<file path="src/rtl/regfile_wb_arbiter.sv">
// regfile_wb_arbiter: write-back arbiter for the single integer register file
// write port. Grants one requester per cycle and drives the register file from
// one registered stage. Writes to x0 are granted but suppressed.
// Build option: define WB_ARB_ROUND_ROBIN_EN for round-robin arbitration;
// otherwise fixed priority applies and the lowest index wins.
module regfile_wb_arbiter #(
  parameter int NUM_REQ     = 3,
  parameter int WORD_LENGTH = 32,
  parameter int ADDR_LENGTH = 5,
  parameter int CNT_WIDTH   = 16
) (
  input  logic                           clk,
  input  logic                           rst,
  input  logic [NUM_REQ-1:0]             req_valid,
  input  logic [NUM_REQ*ADDR_LENGTH-1:0] req_addr,
  input  logic [NUM_REQ*WORD_LENGTH-1:0] req_data,
  output logic [NUM_REQ-1:0]             req_ready,
  input  logic                           wb_hold,
  output logic                           rf_write_en,
  output logic [ADDR_LENGTH-1:0]         rf_write_addr,
  output logic [WORD_LENGTH-1:0]         rf_data,
  output logic [CNT_WIDTH-1:0]           conflict_cnt
);

  localparam int IDX_W = (NUM_REQ > 1) ? $clog2(NUM_REQ) : 1;

  // Counter increment that sticks at all-ones instead of wrapping.
  function automatic logic [CNT_WIDTH-1:0] sat_inc(input logic [CNT_WIDTH-1:0] v);
    return (&v) ? v : v + CNT_WIDTH'(1);
  endfunction

  // True when two or more requesters compete in the same cycle.
  function automatic logic multi_req(input logic [NUM_REQ-1:0] v);
    return $countones(v) >= 2;
  endfunction

  logic                   sel_found;
  logic [IDX_W-1:0]       sel_idx;
  logic                   xfer;
  logic [ADDR_LENGTH-1:0] sel_addr;
  logic [WORD_LENGTH-1:0] sel_data;

  logic                   wb_vld_p1;
  logic [ADDR_LENGTH-1:0] wb_addr_p1;
  logic [WORD_LENGTH-1:0] wb_data_p1;
  logic [CNT_WIDTH-1:0]   conflict_cnt_r;

  // ---- stage p0: arbitration ----
`ifdef WB_ARB_ROUND_ROBIN_EN
  logic [IDX_W-1:0] rr_ptr_p0;

  // Round robin: lowest valid index at or above the pointer, else lowest valid overall.
  always_comb begin
    sel_found = 1'b0;
    sel_idx   = '0;
    for (int i = NUM_REQ - 1; i >= 0; i--) begin
      if (req_valid[i]) begin
        sel_found = 1'b1;
        sel_idx   = IDX_W'(i);
      end
    end
    for (int i = NUM_REQ - 1; i >= 0; i--) begin
      if (req_valid[i] && (i >= int'(rr_ptr_p0))) begin
        sel_idx = IDX_W'(i);
      end
    end
  end

  // Pointer moves just past the winner, only when a transfer happens.
  always_ff @(posedge clk or posedge rst) begin
    if (rst) begin
      rr_ptr_p0 <= '0;
    end else if (xfer) begin
      rr_ptr_p0 <= (sel_idx == IDX_W'(NUM_REQ - 1)) ? '0 : sel_idx + IDX_W'(1);
    end
  end
`else
  // Fixed priority: the lowest valid index wins.
  always_comb begin
    sel_found = 1'b0;
    sel_idx   = '0;
    for (int i = NUM_REQ - 1; i >= 0; i--) begin
      if (req_valid[i]) begin
        sel_found = 1'b1;
        sel_idx   = IDX_W'(i);
      end
    end
  end
`endif

  // One-hot grant, suppressed during reset and write-back hold.
  always_comb begin
    req_ready = '0;
    if (!rst && !wb_hold && sel_found) begin
      req_ready[sel_idx] = 1'b1;
    end
  end

  assign xfer = |req_ready;

  // Route the granted requester's address and data toward the output stage.
  always_comb begin
    sel_addr = '0;
    sel_data = '0;
    for (int i = 0; i < NUM_REQ; i++) begin
      if (req_ready[i]) begin
        sel_addr = req_addr[i*ADDR_LENGTH +: ADDR_LENGTH];
        sel_data = req_data[i*WORD_LENGTH +: WORD_LENGTH];
      end
    end
  end

  // ---- stage p1: register file write stage ----
  // Capture the transfer; x0 targets keep the enable low, idle cycles hold addr/data.
  always_ff @(posedge clk or posedge rst) begin
    if (rst) begin
      wb_vld_p1  <= 1'b0;
      wb_addr_p1 <= '0;
      wb_data_p1 <= '0;
    end else if (xfer) begin
      wb_vld_p1  <= |sel_addr;
      wb_addr_p1 <= sel_addr;
      wb_data_p1 <= sel_data;
    end else begin
      wb_vld_p1  <= 1'b0;
    end
  end

  // Saturating count of contended cycles, independent of hold.
  always_ff @(posedge clk or posedge rst) begin
    if (rst) begin
      conflict_cnt_r <= '0;
    end else if (multi_req(req_valid)) begin
      conflict_cnt_r <= sat_inc(conflict_cnt_r);
    end
  end

  assign rf_write_en   = wb_vld_p1;
  assign rf_write_addr = wb_addr_p1;
  assign rf_data       = wb_data_p1;
  assign conflict_cnt  = conflict_cnt_r;

endmodule

</file>
<file path="config.mk">
export PLATFORM = ihp-sg13g2
export DESIGN_NAME = regfile_wb_arbiter
export DESIGN_NICKNAME = d
export VERILOG_FILES = /design/src/rtl/regfile_wb_arbiter.sv
export SDC_FILE = /design/constraint.sdc
export NUM_CORES = 1
export LEC_CHECK = 0
export ABC_AREA = 0
export BUFFER_PORTS_ARGS = -buffer_cell sg13g2_buf_2
export CAP_MARGIN = 10
export CORE_MARGIN = 20
export CORE_UTILIZATION = 35
export CTS_BUF_LIST = sg13g2_buf_8
export CTS_CLUSTER_SIZE = 5
export DETAILED_ROUTE_END_ITERATION = 16
export PLACE_DENSITY = 0.62
export SLEW_MARGIN = 10
export SYNTH_ARGS = -nofsm -noshare
export SYNTH_HDL_FRONTEND = slang
export SYNTH_SLANG_ARGS = --single-unit
</file>
<file path="constraint.sdc">
create_clock -name clk -period 2 [get_ports clk]
set_clock_uncertainty 0.05 [all_clocks]
set_input_delay 0.4 -clock clk [delete_from_list [all_inputs] [get_ports clk]]
set_output_delay 0.4 -clock clk [all_outputs]
set_load 0.02 [all_outputs]
</file>
==> impl_metrics.env <==
export IMPL_cts_setup_buffers=0
export IMPL_numPortBuffers=173
export IMPL_nets=616
export IMPL_drc_errors=0
export IMPL_synthTopCellsByArea="dfrbpq_1 (55%), nand2_1 (13%), a22oi_1 (8.4%)"
export IMPL_finalMaxSlewViolations=0
export IMPL_synth_cells=293
export IMPL_cts_root_buf="buf_8"
export IMPL_r2r_cells=6
export IMPL_hold_class="reg2reg"
export IMPL_cts_buffer_depth=2
export IMPL_setup_tns_ns=0
export IMPL_relSlewSlack_pct=90.4
export IMPL_instances_no_fill=499
export IMPL_powerDensity_mw_per_mm2=438
export IMPL_dr_pass1_iters=4
export IMPL_wl_per_cell_um=28.5
export IMPL_worst_setup_path_start_kind="primary input"
export IMPL_viasPerCell=5.43
export IMPL_synth_top_area_share_pct=55.1
export IMPL_period_needed_ns=1.58
export IMPL_pin_count=174
export IMPL_crit_chain="buf_2 -> inv_1 -> nor4_1 -> buf_4 -> buf_1 -> buf_2"
export IMPL_max_stage_delay_ns=0.17
export IMPL_final_period_utilization_pct=78.9
export IMPL_cp_endpoint="req_ready[1]"
export IMPL_hold_viol_final=0
export IMPL_endpoint_kind="output port"
export IMPL_die_h_um=157
export IMPL_drt_wl_total_um=14200
export IMPL_gp_congestion=0.536
export IMPL_holdPathStages=1
export IMPL_yosys_warnings=1
export IMPL_whs_ns=0.237
export IMPL_cts_hold_buf=0
export IMPL_worstPathRequired_ns=1.55
export IMPL_outcome="finished clean"
export IMPL_synthesis_area_mm2=0.00480
export IMPL_fmax_ghz=0.634
export IMPL_crit_path_start="req_valid[1]"
export IMPL_setup_viol=0
export IMPL_drv_fanout=0
export IMPL_first_global_vias=2975
export IMPL_grt_max_degree=9
export IMPL_overflow=0
export IMPL_postLayoutCoreUtil_pct=51.3
export IMPL_cts_tree="built"
export IMPL_vias=2712
export IMPL_synth_cell_types=27
export IMPL_slowest_stage="buf_4"
export IMPL_antenna_found_initial=0
export IMPL_ys_ff_latch=54
export IMPL_clock_latency_ns=0.17
export IMPL_yosysSeqAreaShare_pct=55.1
export IMPL_clk_pin_slew_ns=0.03
export IMPL_core_mm2=0.0132
export IMPL_synth_area_leader_cell="dfrbpq_1"
export IMPL_grt_pass1_wl_um=20600
export IMPL_diodes=0
export IMPL_max_cap_violations=0
export IMPL_crit_type="in2out"
export IMPL_ir_worst_vdd_mv=7.50
export IMPL_drtAntennaViolNets=0
export IMPL_rsz0062_at_grt="no"
export IMPL_area_growth_pct=41.2
export IMPL_layout_drive_gt1_share_pct=38.5
export IMPL_place_hpwl_um=12200
export IMPL_taps=0
export IMPL_worst_pin_slew_ns=0.242
export IMPL_cp_common_cell="buf_2"
export IMPL_r2r_slack_ns=0.71
export IMPL_cts_resized=0
export IMPL_leakage_nw=441
export IMPL_crit_arrival_ns=1.13
export IMPL_r2r_start="conflict_cnt[1]$_DFFE_PP0P_"
export IMPL_initialDrtViolationCount=129
export IMPL_fp_dieW_um=157
export IMPL_cts_max_level=3
export IMPL_start_util_pct=36.3
export IMPL_syn_nets=410
export IMPL_crit_fanout=8
export IMPL_numCtsBuffers=9
export IMPL_dp_cells=488
export IMPL_row_count=30
export IMPL_die_area_mm2=0.0247
export IMPL_avgSynthCellArea_um2=16.4
export IMPL_grtUsageTotal_pct=7.72
export IMPL_cts_sinks=54
export IMPL_timing_rr_end="conflict_cnt[8]$_DFFE_PP0P_"
## where the power goes
group / internal (mW) / switching (mW) / total (mW)
combinational: 0.257 / 0.318 / 0.575
sequential: 1.72 / 0.0967 / 1.81
clock: 0.334 / 0.250 / 0.585
## sequential cells by signal, summed over array words and instances (netlist names)
name and count:
conflict_cnt 16, rf_write_en 1, rf_data 32, rf_write_addr 5
## worst min-delay path by stage
stage	start	end	slack, ns
after global routing	conflict_cnt[8]$_DFFE_PP0P_	conflict_cnt[8]$_DFFE_PP0P_	0.26
after floorplan	conflict_cnt[8]$_DFFE_PP0P_	conflict_cnt[8]$_DFFE_PP0P_	0.28
after global placement	conflict_cnt[8]$_DFFE_PP0P_	conflict_cnt[8]$_DFFE_PP0P_	0.23
final	conflict_cnt[8]$_DFFE_PP0P_	conflict_cnt[8]$_DFFE_PP0P_	0.24
after CTS	conflict_cnt[8]$_DFFE_PP0P_	conflict_cnt[8]$_DFFE_PP0P_	0.24
after detailed placement	conflict_cnt[8]$_DFFE_PP0P_	conflict_cnt[8]$_DFFE_PP0P_	0.23
## cell families after synthesis
group	synth area share [%]
multiplexers	1.89
buffers and inverters	3.25
AND/OR/NAND/NOR	27.0
XOR/XNOR	1.21
flip-flops	55.1
AO/OA/AOI/OAI	11.6
## worst max-delay path: cells and delay by family
kind	cells	cell delay (ns)
simple gates	1	0.16
buf+inv	5	0.57
## layout make-up
type / count / area (um2)
clock buffers: 9 / 212
clock inverters: 2 / 10.9
fillers: 792 / 6440
inverters: 6 / 32.7
multi-input cells: 217 / 2000
flip-flops and latches: 54 / 2650
repair buffers: 211 / 1880
## stage by stage
stage | power [mW] | setup WS, ns | area [um2]
2_1_floorplan | 2.09 | 0.396 | 4800
3_3_place_gp | 2.40 | 0.411 | 6560
3_5_place_dp | 2.41 | 0.394 | 6560
4_1_cts | 3.00 | 0.409 | 6780
5_1_grt | 3.09 | 0.360 | 6780
6_report | 2.97 | 0.422 | 6780
## synthesized netlist by cell type
library cell / count
a21o_1: 4
a21oi_1: 7
a21oi_2: 1
a22oi_1: 37
and2_1: 3
and2_2: 1
and3_1: 3
and4_1: 2
buf_1: 12
buf_2: 4
dfrbpq_1: 54
inv_1: 6
mux2_1: 5
nand2_1: 85
nand2b_1: 2
nand3_1: 39
nand4_1: 1
nor2_1: 10
nor2b_1: 2
nor3_1: 2
nor4_1: 2
nor4_2: 1
o21ai_1: 3
or2_1: 1
or4_1: 2
xnor2_1: 2
xor2_1: 2
## layer usage
layer / vias to the layer above / track usage (%) / part of all wire [%] / routed length (um)
Metal5: - / 0 / 0 / 0
Metal4: 0 / 0 / 0.60 / 85
Metal3: 18 / 12.7 / 47 / 6660
Metal2: 1206 / 18.9 / 53 / 7460
Metal1: 1488 / - / - / -
## layout by cell type, fill, tap and decap left out, types with 4 or more instances in the layout
master	n
a21o_1	4
buf_2	176
inv_1	8
nand3_1	39
buf_4	4
a21oi_1	7
nor2_1	10
nand2_1	85
mux2_1	5
buf_8	9
a22oi_1	37
buf_1	31
dfrbpq_1	54
Note: power is estimated with default switching activity, not from simulation.
